[src/rtl/riscv_pkg.sv]
// Shared RISC-V core definitions.
// Holds the IF/ID bundle used between the fetch and decode stages.
package riscv_pkg;
  localparam int XLEN = 32;
  localparam logic [XLEN-1:0] NOP_INST = 32'h0000_0013;
  localparam logic [XLEN-1:0] RESET_PC_DEFAULT = 32'h0000_0000;

  typedef struct packed {
    logic [XLEN-1:0] pc;
    logic [XLEN-1:0] pc4;
    logic [XLEN-1:0] inst;
    logic            valid;
  } if_id_t;
endpackage

[src/rtl/pc_reg.sv]
// Program counter register.
// Update priority: reset, redirect, stall, then increment.
module pc_reg
  import riscv_pkg::*;
#(
  parameter logic [XLEN-1:0] RESET_PC = RESET_PC_DEFAULT
) (
  input  logic            clk,
  input  logic            rst,
  input  logic            stall,
  input  logic            redirect,
  input  logic [XLEN-1:0] target,
  output logic [XLEN-1:0] pc
);

  always_ff @(posedge clk) begin
    priority case (1'b1)
      rst:      pc <= RESET_PC;
      redirect: pc <= target;
      stall:    pc <= pc;
      default:  pc <= pc + 32'd4;
    endcase
  end

endmodule

[src/rtl/fetch_stage.sv]
// Instruction fetch stage.
// Drives the imem word address and captures the IF/ID register.
module fetch_stage
  import riscv_pkg::*;
#(
  parameter logic [XLEN-1:0] RESET_PC = RESET_PC_DEFAULT,
  parameter int              IMEM_DEPTH = 256,
  parameter logic [XLEN-1:0] NOP = NOP_INST
) (
  input  logic            CLK,
  input  logic            RST,
  input  logic            Stall,
  input  logic            Redirect,
  input  logic [XLEN-1:0] Redirect_PC,
  input  logic [XLEN-1:0] Imem_Inst,
  output logic [XLEN-1:0] Imem_Addr,
  output logic [XLEN-1:0] IF_PC,
  output logic [XLEN-1:0] IF_PC4,
  output logic [XLEN-1:0] IF_Inst,
  output logic            IF_Valid,
  output logic            Misalign,
  output logic            Fetch_Fault
);

  localparam logic [XLEN-1:0] DEPTH = 32'(IMEM_DEPTH);

  logic [XLEN-1:0] pc;
  logic [XLEN-1:0] target;
  logic            oor;
  if_id_t          q;

  assign target = {Redirect_PC[31:2], 2'b00};

  pc_reg #(
    .RESET_PC(RESET_PC)
  ) u_pc (
    .clk     (CLK),
    .rst     (RST),
    .stall   (Stall),
    .redirect(Redirect),
    .target  (target),
    .pc      (pc)
  );

  // Depends on PC only, so no path from Stall/Redirect.
  assign Imem_Addr = {2'b00, pc[31:2]};
  assign oor = Imem_Addr >= DEPTH;

  always_ff @(posedge CLK) begin
    priority case (1'b1)
      RST: begin
        q           <= '{pc: '0, pc4: '0,
                         inst: NOP, valid: 1'b0};
        Misalign    <= 1'b0;
        Fetch_Fault <= 1'b0;
      end
      Redirect: begin
        q        <= '{pc: '0, pc4: '0,
                      inst: NOP, valid: 1'b0};
        Misalign <= |Redirect_PC[1:0];
      end
      Stall: begin
        Misalign <= 1'b0;
      end
      default: begin
        q.pc     <= pc;
        q.pc4    <= pc + 32'd4;
        q.inst   <= oor ? NOP : Imem_Inst;
        q.valid  <= ~oor;
        Misalign <= 1'b0;
        if (oor) Fetch_Fault <= 1'b1;
      end
    endcase
  end

  assign IF_PC    = q.pc;
  assign IF_PC4   = q.pc4;
  assign IF_Inst  = q.inst;
  assign IF_Valid = q.valid;

endmodule

[config.mk]
export PLATFORM = asap7
export DESIGN_NAME = fetch_stage
export DESIGN_NICKNAME = d
export VERILOG_FILES = /design/src/rtl/riscv_pkg.sv /design/src/rtl/pc_reg.sv /design/src/rtl/fetch_stage.sv
export SDC_FILE = /design/constraint.sdc
export NUM_CORES = 1
export LEC_CHECK = 0
export BUFFER_PORTS_ARGS = -buffer_cell BUFx4_ASAP7_75t_R
export CAP_MARGIN = 20
export CORE_ASPECT_RATIO = 0.9
export CORE_MARGIN = 2
export CORE_UTILIZATION = 55
export CORNER = TC
export DETAILED_ROUTE_END_ITERATION = 10
export PLACE_DENSITY_LB_ADDON = 0.05
export SYNTH_ARGS = -nofsm -noshare
export SYNTH_HDL_FRONTEND = slang
export SYNTH_SLANG_ARGS = --single-unit
export TNS_END_PERCENT = 1
[constraint.sdc]
# times in ps, capacitances in fF
create_clock -name CLK -period 620 [get_ports CLK]
set_input_delay 124 -clock CLK [delete_from_list [all_inputs] [get_ports CLK]]
set_output_delay 124 -clock CLK [all_outputs]
set_load 0.5 [all_outputs]
# Word level (Yosys, flattened, before mapping)
# Cells that the tools add are included.
[op_classes]
n_reduce_logical = 4
n_eq_ne = 1
magnitude_cmp = 1
addsub = 1
bitwise = 3
muxes = 3
[ops]
columns = ["operator", "count"]
rows = [
  ["$mux 32", 3],
  ["$add 32x3->32 const B", 1],
  ["$ge 30x9->1 const B", 1],
  ["$reduce_or 2->1", 3],
  ["$not 1->1", 3],
  ["$reduce_and 3->1", 1],
  ["$ne 2x1->1 const B", 1],
]
[word_totals]
output_inout_bits = 131
elab_cells = 21
register_bits = 131

# Longest topological paths before layout
# Gate-level depths: netlist (run 1).
[logic_depth]
word_depth = 3
ltp_mapped = 8

# Hierarchy
# Synthesis (run 1) repeated with hierarchy kept, for this count alone.
[unflattened]
hier_cells = 791
hier_area_um2 = 97.117
[by_module_without_submodules]
columns = ["mod", "cells_per_inst", "instances", "seq_area_each_um2", "area_per_inst_um2"]
rows = [
  ["fetch_stage", 543, 1, 28.285, 67.943],
  ["pc_reg", 248, 1, 9.331, 29.175],
]

# Worst setup path after synthesis (run 1)
# No wires, ideal clock.
[synth_timing]
kind = "reg2reg"
from = "register u_pc.pc[15]"
to = "register q, in the netlist IF_PC4[31]"
setup_slack_ps = 295.1
arrival_ps = 318.6
stages_incl_launch_ff = 8
setup_ps = 6.3
cell_sequence = "DFFHQNx1 OR4x1 OR5x1 BUFx3 OR4x1 BUFx6f OA211x2 OR3x1"
[synth_via]
elab_chain_len = 1
[synth_lines]
columns = ["item", "line", "source"]
rows = [
  ["start, declared", "pc_reg.sv:13", "output logic [XLEN-1:0] pc"],
  ["start signal, assigned", "pc_reg.sv:19", "redirect: pc <= target;"],
  ["start signal, assigned", "pc_reg.sv:20", "stall: pc <= pc;"],
  ["start signal, assigned", "pc_reg.sv:21", "default: pc <= pc + 32'd4;"],
  ["$add 32x3->32", "fetch_stage.sv:67", "q.pc4 <= pc + 32'd4;"],
  ["end signal, assigned", "fetch_stage.sv:52", "q <= '{pc: '0, pc4: '0,"],
  ["end signal, assigned", "fetch_stage.sv:58", "q <= '{pc: '0, pc4: '0,"],
  ["end, declared", "fetch_stage.sv:30", "if_id_t q;"],
]
# No other way between the ends.
# A chain may end at the register's enable or synchronous reset.

# Worst setup path after layout (run 1)
[layout_timing]
from = "register u_pc.pc[3]"
to = "register u_pc.pc[31]"
[layout_via]
elab_chain_len = 3
[layout_lines]
columns = ["item", "line", "source"]
rows = [
  ["$add 32x3->32", "pc_reg.sv:21", ""],
  ["$mux 32 (2 in a row)", "pc_reg.sv:17", "priority case (1'b1)"],
]
# No other way between the ends. The select of a mux whose other input is x is not followed.

==> impl_metrics.prom, run 1 <==
# TYPE chip_impl_metric gauge
chip_impl_metric{name="die_width",unit="um"} 17.4
chip_impl_metric{name="synth_seq_area_share",unit="%"} 40.8
chip_impl_info{name="yosysMostFrequentCell",value="INVx1"} 1
chip_impl_metric{name="finalClockSkew",unit="ps"} 4.97
chip_impl_metric{name="ctsHtreeMaxLevel",unit=""} 4
chip_impl_metric{name="ff2ff_path_depth",unit=""} 5
chip_impl_metric{name="first_pass_iters",unit=""} 4
chip_impl_metric{name="post_route_cells_drive_above_1_share",unit="%"} 47.1
chip_impl_info{name="critPathKind",value="flop to flop"} 1
chip_impl_metric{name="route.final.wire_length",unit="um"} 2240
chip_impl_metric{name="finalWeightedCongestion",unit=""} 0.569
chip_impl_metric{name="cts_post_setup_buffers_inserted",unit=""} 0
chip_impl_metric{name="antenna_cells",unit=""} 0
chip_impl_metric{name="static_leakage_power",unit="uW"} 0.117
chip_impl_info{name="clock_tree.root_cell",value="BUFx4"} 1
chip_impl_metric{name="netSwitchingPower",unit="uW"} 135
chip_impl_info{name="crit_chain",value="OR5x1 > OR3x1 > OR4x1 > OA211x2 > OR3x1"} 1
chip_impl_metric{name="synthToLayoutAreaGrowth",unit="%"} 25.6
chip_impl_metric{name="clock_sinks",unit=""} 125
chip_impl_metric{name="boundaryPins",unit=""} 199
chip_impl_metric{name="initial_utilization",unit="%"} 56.4
chip_impl_metric{name="m4RoutedLength",unit="um"} 296
chip_impl_metric{name="mean_routed_wirelength_per_cell",unit="um"} 2.24
chip_impl_metric{name="post_cts.resized_instances",unit=""} 0
chip_impl_metric{name="sw_frac_of_total",unit="%"} 23.2
chip_impl_metric{name="grt_remaining_overflow",unit=""} 0
chip_impl_metric{name="count_of_cell_types_in_the_netlist",unit=""} 29
chip_impl_metric{name="worstSkewPairLatency",unit="ps"} 83
chip_impl_metric{name="io_buffers",unit=""} 192
chip_impl_metric{name="fraction_of_the_cycle_the_final_worst_path_needs",unit="%"} 69.9
chip_impl_metric{name="grt_start_max_net_pins",unit=""} 95
chip_impl_metric{name="largest_register_ffs",unit=""} 32
chip_impl_metric{name="first_drt_iteration_drcs",unit=""} 201
chip_impl_metric{name="placementRows",unit=""} 44
chip_impl_metric{name="timing.final.max_slew_violations",unit=""} 0
chip_impl_info{name="timing.hold.worst.class",value="flop to flop"} 1
chip_impl_metric{name="proportion_of_power_drawn_by_the_clock_network",unit="%"} 43.1
chip_impl_info{name="status",value="completed"} 1
chip_impl_info{name="synth.largest_area_cell",value="DFFHQNx1"} 1
chip_impl_metric{name="final.min_clock_period",unit="ps"} 433
chip_impl_metric{name="power.sequential.fraction",unit="%"} 44.2
chip_impl_metric{name="cells_after_synthesis",unit=""} 744
chip_impl_metric{name="async_flop_share",unit="%"} 0
chip_impl_metric{name="synth-warning-count",unit=""} 1
chip_impl_metric{name="comb_power_share",unit="%"} 12.7
chip_impl_metric{name="post-route-drc-count",unit=""} 0
chip_impl_metric{name="timing.final.setup_violations",unit=""} 0
chip_impl_metric{name="post-route-util",unit="%"} 70.9
chip_impl_info{name="synth_area_leaders",value="DFFHQNx1 41%, OA21x2 9.1%, INVx1 6.4%"} 1
chip_impl_metric{name="final.setup.tns",unit="ps"} 0
chip_impl_metric{name="cts_hold_buf",unit=""} 0
chip_impl_metric{name="route.vias.total",unit=""} 6982
chip_impl_metric{name="power.total",unit="uW"} 583
chip_impl_info{name="most_numerous_cell_types_in_the_synthesized_netlist",value="130 x INVx1, 125 x DFFHQNx1, 80 x OA21x2"} 1
chip_impl_info{name="timing.critical_path.slowest_stage_cell",value="OR3x1"} 1
chip_impl_metric{name="achievable_clock_frequency",unit="MHz"} 2310
chip_impl_metric{name="synthesis.area",unit="um2"} 89.4
chip_impl_metric{name="synth_area_per_cell",unit="um2"} 0.120
chip_impl_metric{name="timing_hold_violations_final",unit=""} 0
chip_impl_metric{name="wl_m2",unit="um"} 804
chip_impl_metric{name="cap_viol_max_count",unit=""} 0
chip_impl_metric{name="hold_depth",unit=""} 2
chip_impl_metric{name="grt_pass1_vias",unit=""} 6411
chip_impl_info{name="grt_setup_unrepaired",value="false"} 1
chip_impl_metric{name="route.antenna.remaining_nets",unit=""} 0
chip_impl_metric{name="cts_buffer_depth",unit=""} 2
chip_impl_metric{name="hpwl_reported_at_the_end_of_detailed_placement",unit="um"} 1640
chip_impl_metric{name="floorplan.core_area",unit="um2"} 158
chip_impl_metric{name="grt_first_pass_wirelength",unit="um"} 3430
chip_impl_metric{name="finish.net_count",unit=""} 966
chip_impl_metric{name="internal_power",unit="uW"} 448
chip_impl_metric{name="crit_path_max_fanout",unit=""} 18
chip_impl_metric{name="synth_seq_cells",unit=""} 125
chip_impl_info{name="dominantRegCellSynth",value="DFFHQNx1"} 1
chip_impl_metric{name="worstMarginPinSlew",unit="ps"} 240
chip_impl_metric{name="timing.critical_path.arrival",unit="ps"} 508
chip_impl_metric{name="cts-buffers-inserted",unit=""} 17
chip_impl_metric{name="fin_worst_hold_slack",unit="ps"} 67.1
chip_impl_metric{name="grtUsageTotal",unit="%"} 9.51
chip_impl_info{name="tritoncts_clock_tree",value="done"} 1
chip_impl_info{name="crit_path_frequent_cell",value="OR3x1"} 1
chip_impl_metric{name="die_area",unit="um2"} 281
chip_impl_metric{name="route.m3.wl",unit="um"} 1020
chip_impl_info{name="critical_path.endpoint_type",value="flop"} 1
chip_impl_metric{name="cts.reportedPaths.clkPinSlew",unit="ps"} 14
chip_impl_metric{name="worst-path-stages",unit=""} 5
chip_impl_metric{name="peak_vdd_ir",unit="mV"} 2.16
chip_impl_info{name="cpLargestDelayFamily",value="simple AND/OR/NAND/NOR gates"} 1
chip_impl_metric{name="cpPeakStageDelay",unit="ps"} 96
chip_impl_metric{name="cp.required",unit="ps"} 695
chip_impl_metric{name="die_height",unit="um"} 16.1
chip_impl_info{name="startpoint_type",value="flop"} 1
chip_impl_metric{name="power_density",unit="nW/um2"} 5190
chip_impl_metric{name="avgViaCountPerCell",unit=""} 7.00
chip_impl_metric{name="slew_headroom",unit="%"} 25.1
chip_impl_metric{name="post-synth-top-area-fraction",unit="%"} 40.8
chip_impl_metric{name="worst-path-buf-inv",unit=""} 0
==> metal layers <==
layer	track usage [%]	share of wire, %
M7	0	0
M6	0	0
M5	3.31	5.1
M4	4.96	13
M3	17.8	46
M2	20.5	36
==> cells in the final DEF, fill, tap and decap left out, drive strengths merged, types with 9 or more instances in the layout <==
master / n
INV: 134
OR2: 10
DFFHQN: 125
OA21: 80
AND3: 48
AND2: 57
NAND2: 45
OR4: 12
NOR2: 15
AO21: 37
OA211: 43
OR3: 19
BUF: 222
XNOR2: 9
==> through the flow <==
step | worst slack [ps] | instances | instance area [um2]
CTS | 193 | 997 | 112
global placement | 177 | 967 | 107
global route | 177 | 997 | 112
floorplan | 295 | 749 | 89.6
detailed placement | 178 | 967 | 107
finish | 187 | 997 | 112
==> worst register-to-register path, stage by stage (launching register included) <==
cell      delay (ps)
DFFHQNx1          74
OR5x1             94
OR3x1            101
OR4x1             82
OA211x2           47
OR3x1             28
==> layout make-up <==
cell class,instances,area (um2)
Sequential cell,125,36.5
Clock inverter,4,0.292
Tie cell,6,0.262
Clock buffer,26,4.74
Tap cell,88,2.57
Multi-Input combinational cell,422,42.2
Inverter,130,5.70
Fill cell,874,46.2
Timing Repair Buffer,196,20.1
==> logic make-up after synthesis <==
logic type,share of synthesized area [%]
flip-flops,40.8
XOR/XNOR,1.97
other,0.0489
AND/OR/NAND/NOR,22.7
buffers and inverters,11.9
AO/OA/AOI/OAI,22.5
==> final timing paths <==
check | start | end | slack [ps]
worst max-delay path | u_pc.pc[3]$_SDFFE_PP0P_ | u_pc.pc[31]$_SDFFE_PP0P_ | 187
worst min register to register | Fetch_Fault$_SDFFE_PP0P_ | Fetch_Fault$_SDFFE_PP0P_ | 67
worst max register to register | u_pc.pc[3]$_SDFFE_PP0P_ | u_pc.pc[31]$_SDFFE_PP0P_ | 187
worst min-delay path | Fetch_Fault$_SDFFE_PP0P_ | Fetch_Fault$_SDFFE_PP0P_ | 67
==> power groups by stage <==
stage               Combinational, uW  Sequential, uW  Clock, uW
floorplan                        49.3             262          0
global placement                 73.2             264          0
detailed placement               73.8             264          0
CTS                              74.1             258        253
global route                     77.5             258        261
finish                           73.9             258        252
Power figures use the tool's default switching activity.
==> run 2, diff against run 1 <==
CORE_UTILIZATION = 54   (was 55)
clock period = 450 ps   (was 620 ps; I/O delays follow)
==> run 2 against run 1 <==
Net effect: global-route usage is 0.24 points lower; highest routed layer unchanged; largest cell class unchanged; first-iteration DRC count is 3.0% lower; core utilization is 0.61 points lower; largest power group unchanged; critical path type unchanged; combinational power is 38% higher; fmax is 16% higher; clock power is 35% higher; final cell count is 0.60% higher; non-clock buffer count is 5 higher; wire length is 1.7% lower; via count is 0.27% lower.
==> impl_metrics.prom, run 2 (synthesized netlist as in run 1, its figures left out) <==
# TYPE chip_impl_metric gauge
chip_impl_info{name="commonest_non_fill_non_tap_cell_in_the_layout",value="BUFx4"} 1
chip_impl_info{name="startpoint_type",value="flop"} 1
chip_impl_metric{name="cts.reportedPaths.clkPinSlew",unit="ps"} 14
chip_impl_metric{name="cts_post_setup_buffers_inserted",unit=""} 0
chip_impl_metric{name="final.min_clock_period",unit="ps"} 374
chip_impl_metric{name="post_route_cells_drive_above_1_share",unit="%"} 47.4
chip_impl_info{name="hp-start",value="RST"} 1
chip_impl_metric{name="initial_utilization",unit="%"} 55.7
chip_impl_metric{name="power.sequential.fraction",unit="%"} 44.6
chip_impl_metric{name="cts_buffer_depth",unit=""} 2
chip_impl_metric{name="sw_frac_of_total",unit="%"} 23.3
chip_impl_metric{name="io_buffers",unit=""} 192
chip_impl_metric{name="floorplan.core_area",unit="um2"} 160
chip_impl_metric{name="worstMarginPinSlew",unit="ps"} 241
chip_impl_metric{name="avgViaCountPerCell",unit=""} 6.94
chip_impl_metric{name="worstSkewPairLatency",unit="ps"} 83
chip_impl_metric{name="hpwl_reported_at_the_end_of_detailed_placement",unit="um"} 1630
chip_impl_metric{name="crit_path_max_fanout",unit=""} 11
chip_impl_metric{name="grt_start_max_net_pins",unit=""} 98
chip_impl_info{name="grt_setup_unrepaired",value="false"} 1
chip_impl_metric{name="grt_remaining_overflow",unit=""} 0
chip_impl_info{name="critical_path.reg2reg.startpoint",value="u_pc.pc[14]$_SDFFE_PP0P_"} 1
chip_impl_metric{name="route.antenna.remaining_nets",unit=""} 0
chip_impl_info{name="tritoncts_clock_tree",value="done"} 1
chip_impl_metric{name="placementRows",unit=""} 44
chip_impl_metric{name="peak_vdd_ir",unit="mV"} 2.83
chip_impl_info{name="min_delay_worst_endpoint",value="Fetch_Fault$_SDFFE_PP0P_"} 1
chip_impl_metric{name="die_width",unit="um"} 17.6
chip_impl_metric{name="place_inst",unit=""} 972
chip_impl_metric{name="finalWeightedCongestion",unit=""} 0.572
chip_impl_metric{name="slew_headroom",unit="%"} 24.8
chip_impl_metric{name="largest_register_ffs",unit=""} 32
chip_impl_metric{name="antenna_cells",unit=""} 0
chip_impl_info{name="layout.cells.most_common_list",value="193 x BUFx4, 129 x INVx1, 125 x DFFHQNx1"} 1
chip_impl_info{name="critPathKind",value="flop to flop"} 1
chip_impl_info{name="clock_tree.root_cell",value="BUFx4"} 1
chip_impl_metric{name="cts-buffers-inserted",unit=""} 17
chip_impl_metric{name="internal_power",unit="uW"} 611
chip_impl_metric{name="setup_slack",unit="ps"} 76.3
chip_impl_metric{name="final.setup.tns",unit="ps"} 0
chip_impl_metric{name="comb_power_share",unit="%"} 12.8
chip_impl_metric{name="synthToLayoutAreaGrowth",unit="%"} 26.1
chip_impl_metric{name="clock_sinks",unit=""} 125
chip_impl_metric{name="timing.critical_path.arrival",unit="ps"} 448
chip_impl_metric{name="grtUsageTotal",unit="%"} 9.27
chip_impl_metric{name="ff2ff_path_depth",unit=""} 5
chip_impl_metric{name="first_drt_iteration_drcs",unit=""} 195
chip_impl_metric{name="first_pass_iters",unit=""} 2
chip_impl_metric{name="cap_viol_max_count",unit=""} 0
chip_impl_metric{name="timing.reg2reg.setup_slack",unit="ps"} 76
chip_impl_metric{name="hold_depth",unit=""} 2
chip_impl_metric{name="cts_hold_buf",unit=""} 0
chip_impl_metric{name="netSwitchingPower",unit="uW"} 186
chip_impl_metric{name="finalClockSkew",unit="ps"} 4.87
chip_impl_metric{name="post_cts.resized_instances",unit=""} 0
chip_impl_metric{name="die_height",unit="um"} 16.2
chip_impl_metric{name="power_density",unit="nW/um2"} 7070
chip_impl_metric{name="proportion_of_power_drawn_by_the_clock_network",unit="%"} 42.7
chip_impl_metric{name="timing.final.setup_violations",unit=""} 0
chip_impl_info{name="critical_path.endpoint_type",value="flop"} 1
chip_impl_metric{name="finish.net_count",unit=""} 971
chip_impl_metric{name="post-route-drc-count",unit=""} 0
chip_impl_metric{name="final-instance-count-excl-fill",unit=""} 1003
chip_impl_metric{name="ctsHtreeMaxLevel",unit=""} 4
chip_impl_metric{name="dp_worst_setup_slack",unit="ps"} 81.8
chip_impl_info{name="timing.hold.worst.class",value="input pin to flop"} 1
chip_impl_metric{name="grt_pass1_vias",unit=""} 6557
chip_impl_metric{name="timing.final.max_slew_violations",unit=""} 0
chip_impl_metric{name="route.vias.total",unit=""} 6963
chip_impl_info{name="status",value="completed"} 1
chip_impl_metric{name="boundaryPins",unit=""} 199
chip_impl_metric{name="route.final.wire_length",unit="um"} 2200
chip_impl_metric{name="timing_hold_violations_final",unit=""} 0
chip_impl_metric{name="achievable_clock_frequency",unit="MHz"} 2680
chip_impl_info{name="critical_path.reg2reg.endpoint",value="IF_PC4[31]$_SDFFE_PP0N_"} 1
chip_impl_metric{name="mean_routed_wirelength_per_cell",unit="um"} 2.19
chip_impl_metric{name="die_area",unit="um2"} 285
chip_impl_metric{name="cp.required",unit="ps"} 525
chip_impl_metric{name="static_leakage_power",unit="uW"} 0.118
chip_impl_metric{name="fraction_of_the_cycle_the_final_worst_path_needs",unit="%"} 83.1
chip_impl_metric{name="grt_first_pass_wirelength",unit="um"} 3390
==> run 2: worst max-delay path: stages, from the launching register on <==
cell and delay [ps]:
DFFHQNx1 82, OR4x1 65, OR5x1 76, OR4x1 67, OA211x2 46, OR3x1 28
==> run 2: worst max path at each step <==
stage | startpoint | end | slack [ps]
6_report | u_pc.pc[14]$_SDFFE_PP0P_ | IF_PC4[31]$_SDFFE_PP0N_ | 76
5_1_grt | u_pc.pc[14]$_SDFFE_PP0P_ | IF_PC4[31]$_SDFFE_PP0N_ | 66
4_1_cts | u_pc.pc[14]$_SDFFE_PP0P_ | u_pc.pc[30]$_SDFFE_PP0P_ | 77
3_5_place_dp | u_pc.pc[14]$_SDFFE_PP0P_ | u_pc.pc[30]$_SDFFE_PP0P_ | 82
3_3_place_gp | u_pc.pc[14]$_SDFFE_PP0P_ | IF_PC4[31]$_SDFFE_PP0N_ | 91
2_1_floorplan | u_pc.pc[15]$_SDFFE_PP0P_ | IF_PC4[31]$_SDFFE_PP0N_ | 125
==> run 2: power groups by stage <==
stage               sequential [uW]  clock [uW]  combinational, uW
CTS                             355         342                102
finish                          355         340                102
global route                    355         354                107
floorplan                       360           0               67.9
global placement                364           0                101
detailed placement              364           0                102
==> run 2: layout make-up <==
type,count,area [um2]
Inverter,130,5.70
Sequential cell,125,36.5
Clock buffer,27,4.68
Clock inverter,4,0.292
Multi-Input combinational cell,422,42.2
Tie cell,6,0.262
Fill cell,891,47.7
Tap cell,88,2.57
Timing Repair Buffer,201,20.5
==> run 2: through the flow <==
step / util, % / cell area [um2] / power, uW / hold slack [ps]
floorplan: - / 89.6 / 428 / 64.7
global placement: 67.2 / 108 / 465 / 66.1
detailed placement: 67.2 / 108 / 466 / 66.4
CTS: 70.3 / 113 / 799 / 31.3
global route: 70.3 / 113 / 816 / 28.2
finish: 70.3 / 113 / 796 / 33.0
==> run 2: per-layer routing <==
layer  track usage [%]  vias up  wire [um]
M1                   -     2744          -
M2                19.0     3622        790
M3                17.2      464        984
M4                5.80      133        290
M5                3.57        0        134
M6                   0        0          0
M7                   0        -          0
==> run 3, diff against run 2 <==
clock period = 344 ps   (was 450 ps; I/O delays follow)
==> run 3 against run 2 <==
Net effect: sequential power grew 30%; non-clock buffer count is 17 higher; final area increased by 2.9%; critical endpoint is now u_pc.pc[23]$_SDFFE_PP0P_; die area unchanged; hold slack worse by 22 ps; worst setup slack got worse by 49 ps; highest routed layer unchanged; fmax grew 18%; final cell count grew 1.8%; flip-flop and latch count unchanged; first-iteration DRC count is 24% lower; via count rose by 2.1%; clock power grew 63%.
==> impl_metrics.prom, run 3 (synthesized netlist as in run 1, its figures left out) <==
# TYPE chip_impl_metric gauge
chip_impl_metric{name="clock_sinks",unit=""} 125
chip_impl_metric{name="die_area",unit="um2"} 285
chip_impl_metric{name="power_density",unit="nW/um2"} 9980
chip_impl_metric{name="first_pass_iters",unit=""} 3
chip_impl_metric{name="post_route_cells_drive_above_1_share",unit="%"} 48.4
chip_impl_metric{name="finalClockSkew",unit="ps"} 6.16
chip_impl_metric{name="timing.final.max_slew_violations",unit=""} 0
chip_impl_metric{name="timing.critical_path.arrival",unit="ps"} 394
chip_impl_metric{name="peak_vdd_ir",unit="mV"} 3.94
chip_impl_metric{name="post-route-drc-count",unit=""} 0
chip_impl_metric{name="placedInstanceArea",unit="um2"} 110
chip_impl_info{name="layout.cells.most_common_list",value="193 x BUFx4, 129 x INVx1, 125 x DFFHQNx1"} 1
chip_impl_info{name="timing.hold.worst.class",value="input pin to flop"} 1
chip_impl_metric{name="route.antenna.remaining_nets",unit=""} 0
chip_impl_info{name="startpoint_type",value="flop"} 1
chip_impl_metric{name="internal_power",unit="uW"} 902
chip_impl_info{name="grt_setup_unrepaired",value="false"} 1
chip_impl_metric{name="sw_frac_of_total",unit="%"} 22.0
chip_impl_metric{name="timing_hold_violations_final",unit=""} 0
chip_impl_metric{name="final.min_clock_period",unit="ps"} 317
chip_impl_metric{name="worstSkewPairLatency",unit="ps"} 85
chip_impl_metric{name="placementRows",unit=""} 44
chip_impl_metric{name="static_leakage_power",unit="uW"} 0.123
chip_impl_metric{name="cts_hold_buf",unit=""} 0
chip_impl_metric{name="floorplan.core_area",unit="um2"} 160
chip_impl_metric{name="io_buffers",unit=""} 192
chip_impl_metric{name="finalWeightedCongestion",unit=""} 0.579
chip_impl_metric{name="comb_power_share",unit="%"} 12.3
chip_impl_metric{name="mean_routed_wirelength_per_cell",unit="um"} 2.22
chip_impl_metric{name="grt_remaining_overflow",unit=""} 0
chip_impl_metric{name="cts-buffers-inserted",unit=""} 17
chip_impl_metric{name="avgViaCountPerCell",unit=""} 6.96
chip_impl_metric{name="grt_first_pass_wirelength",unit="um"} 3520
chip_impl_metric{name="initial_utilization",unit="%"} 55.7
chip_impl_metric{name="timing.final.setup_violations",unit=""} 0
chip_impl_metric{name="die_width",unit="um"} 17.6
chip_impl_metric{name="ctsHtreeMaxLevel",unit=""} 4
chip_impl_metric{name="finish.net_count",unit=""} 988
chip_impl_info{name="clock_tree.root_cell",value="BUFx4"} 1
chip_impl_info{name="critPathKind",value="flop to flop"} 1
chip_impl_metric{name="achievable_clock_frequency",unit="MHz"} 3160
chip_impl_info{name="commonest_non_fill_non_tap_cell_in_the_layout",value="BUFx4"} 1
chip_impl_metric{name="crit_path_max_fanout",unit=""} 17
chip_impl_metric{name="grt_start_max_net_pins",unit=""} 90
chip_impl_metric{name="cp.required",unit="ps"} 421
chip_impl_metric{name="antenna_cells",unit=""} 0
chip_impl_metric{name="proportion_of_power_drawn_by_the_clock_network",unit="%"} 47.9
chip_impl_metric{name="final.setup.tns",unit="ps"} 0
chip_impl_metric{name="cts_buffer_depth",unit=""} 2
chip_impl_metric{name="die_height",unit="um"} 16.2
chip_impl_metric{name="grtUsageTotal",unit="%"} 9.61
chip_impl_metric{name="synthToLayoutAreaGrowth",unit="%"} 29.7
chip_impl_metric{name="power.sequential.fraction",unit="%"} 39.7
chip_impl_metric{name="route.vias.total",unit=""} 7106
chip_impl_info{name="critical_path.endpoint_type",value="flop"} 1
chip_impl_metric{name="filler_cell_count",unit=""} 851
chip_impl_metric{name="grt_pass1_vias",unit=""} 6716
chip_impl_metric{name="netSwitchingPower",unit="uW"} 255
chip_impl_metric{name="hpwl_reported_at_the_end_of_detailed_placement",unit="um"} 1710
chip_impl_metric{name="largest_register_ffs",unit=""} 32
chip_impl_metric{name="first_drt_iteration_drcs",unit=""} 149
chip_impl_metric{name="cts_post_setup_buffers_inserted",unit=""} 0
chip_impl_metric{name="cts.reportedPaths.clkPinSlew",unit="ps"} 16
chip_impl_metric{name="route.final.wire_length",unit="um"} 2270
chip_impl_metric{name="cap_viol_max_count",unit=""} 0
chip_impl_metric{name="fraction_of_the_cycle_the_final_worst_path_needs",unit="%"} 92.1
chip_impl_metric{name="post_cts.resized_instances",unit=""} 0
chip_impl_info{name="tritoncts_clock_tree",value="done"} 1
chip_impl_metric{name="slew_headroom",unit="%"} 51.7
chip_impl_metric{name="boundaryPins",unit=""} 199
chip_impl_info{name="status",value="completed"} 1
chip_impl_metric{name="worstMarginPinSlew",unit="ps"} 155
chip_impl_metric{name="final_design_area_no_fill",unit="um2"} 116
## run 3: cell types whose count changed in the layout (fill, tap and decap cells not counted)
| cell | change |
|---|---|
| BUFx3 | +12 |
| BUFx10 | +6 |
| BUFx6f | +4 |
| BUFx2 | -3 |
| BUFx24 | +2 |
| BUFx4f | -2 |
| INVx3 | -2 |
| INVx5 | +1 |
## run 3: metrics by stage
step	hold slack, ps	total power (uW)	instances	worst slack [ps]	utilization [%]
6_report	10.5	1160	1021	27.2	72.3
5_1_grt	8.38	1180	1021	20.1	72.3
4_1_cts	9.83	1160	1021	30.5	72.3
3_5_place_dp	66.9	615	989	35.5	68.3
3_3_place_gp	66.5	614	989	39.7	68.3
2_1_floorplan	64.7	560	749	19.1	-
## run 3: power by group through the flow
stage / logic, uW / clock network [uW] / registers, uW
2_1_floorplan: 88.8 / 0 / 471
3_3_place_gp: 142 / 0 / 472
3_5_place_dp: 143 / 0 / 473
4_1_cts: 143 / 557 / 460
5_1_grt: 150 / 574 / 460
6_report: 143 / 555 / 460
## run 3: layer usage
layer / vias up / global-route usage, % / wire (um)
M1: 2779 / - / -
M2: 3687 / 19.6 / 793
M3: 506 / 18.4 / 1040
M4: 134 / 5.93 / 311
M5: 0 / 3.10 / 118
M6: 0 / 0 / 0
M7: - / 0 / 0
## run 3: area by class of cell
type | count | area [um2] | area share [%]
Clock buffer | 29 | 6.12 | 5.28
Clock inverter | 3 | 0.248 | 0.214
Inverter | 130 | 5.70 | 4.92
Multi-Input combinational cell | 422 | 42.2 | 36.4
Sequential cell | 125 | 36.5 | 31.4
Tap cell | 88 | 2.57 | 2.21
Tie cell | 6 | 0.262 | 0.226
Timing Repair Buffer | 218 | 22.3 | 19.3
## run 3: worst paths after layout
kind                           start                       end  slack, ps  cells after the start
max          u_pc.pc[6]$_SDFFE_PP0P_  u_pc.pc[23]$_SDFFE_PP0P_         27                      6
min                              RST  u_pc.pc[10]$_SDFFE_PP0P_         11                      2
max reg2reg  u_pc.pc[6]$_SDFFE_PP0P_  u_pc.pc[23]$_SDFFE_PP0P_         27                      6
min reg2reg  IF_PC4[30]$_SDFFE_PP0N_   IF_PC4[30]$_SDFFE_PP0N_         69                      2
## run 3: critical path, cell delays in order, from the launching register on
cell	delay, ps
DFFHQNx1	59
OR5x1	59
OR3x1	37
BUFx3	36
OR4x1	48
OA211x2	40
OA21x2	25
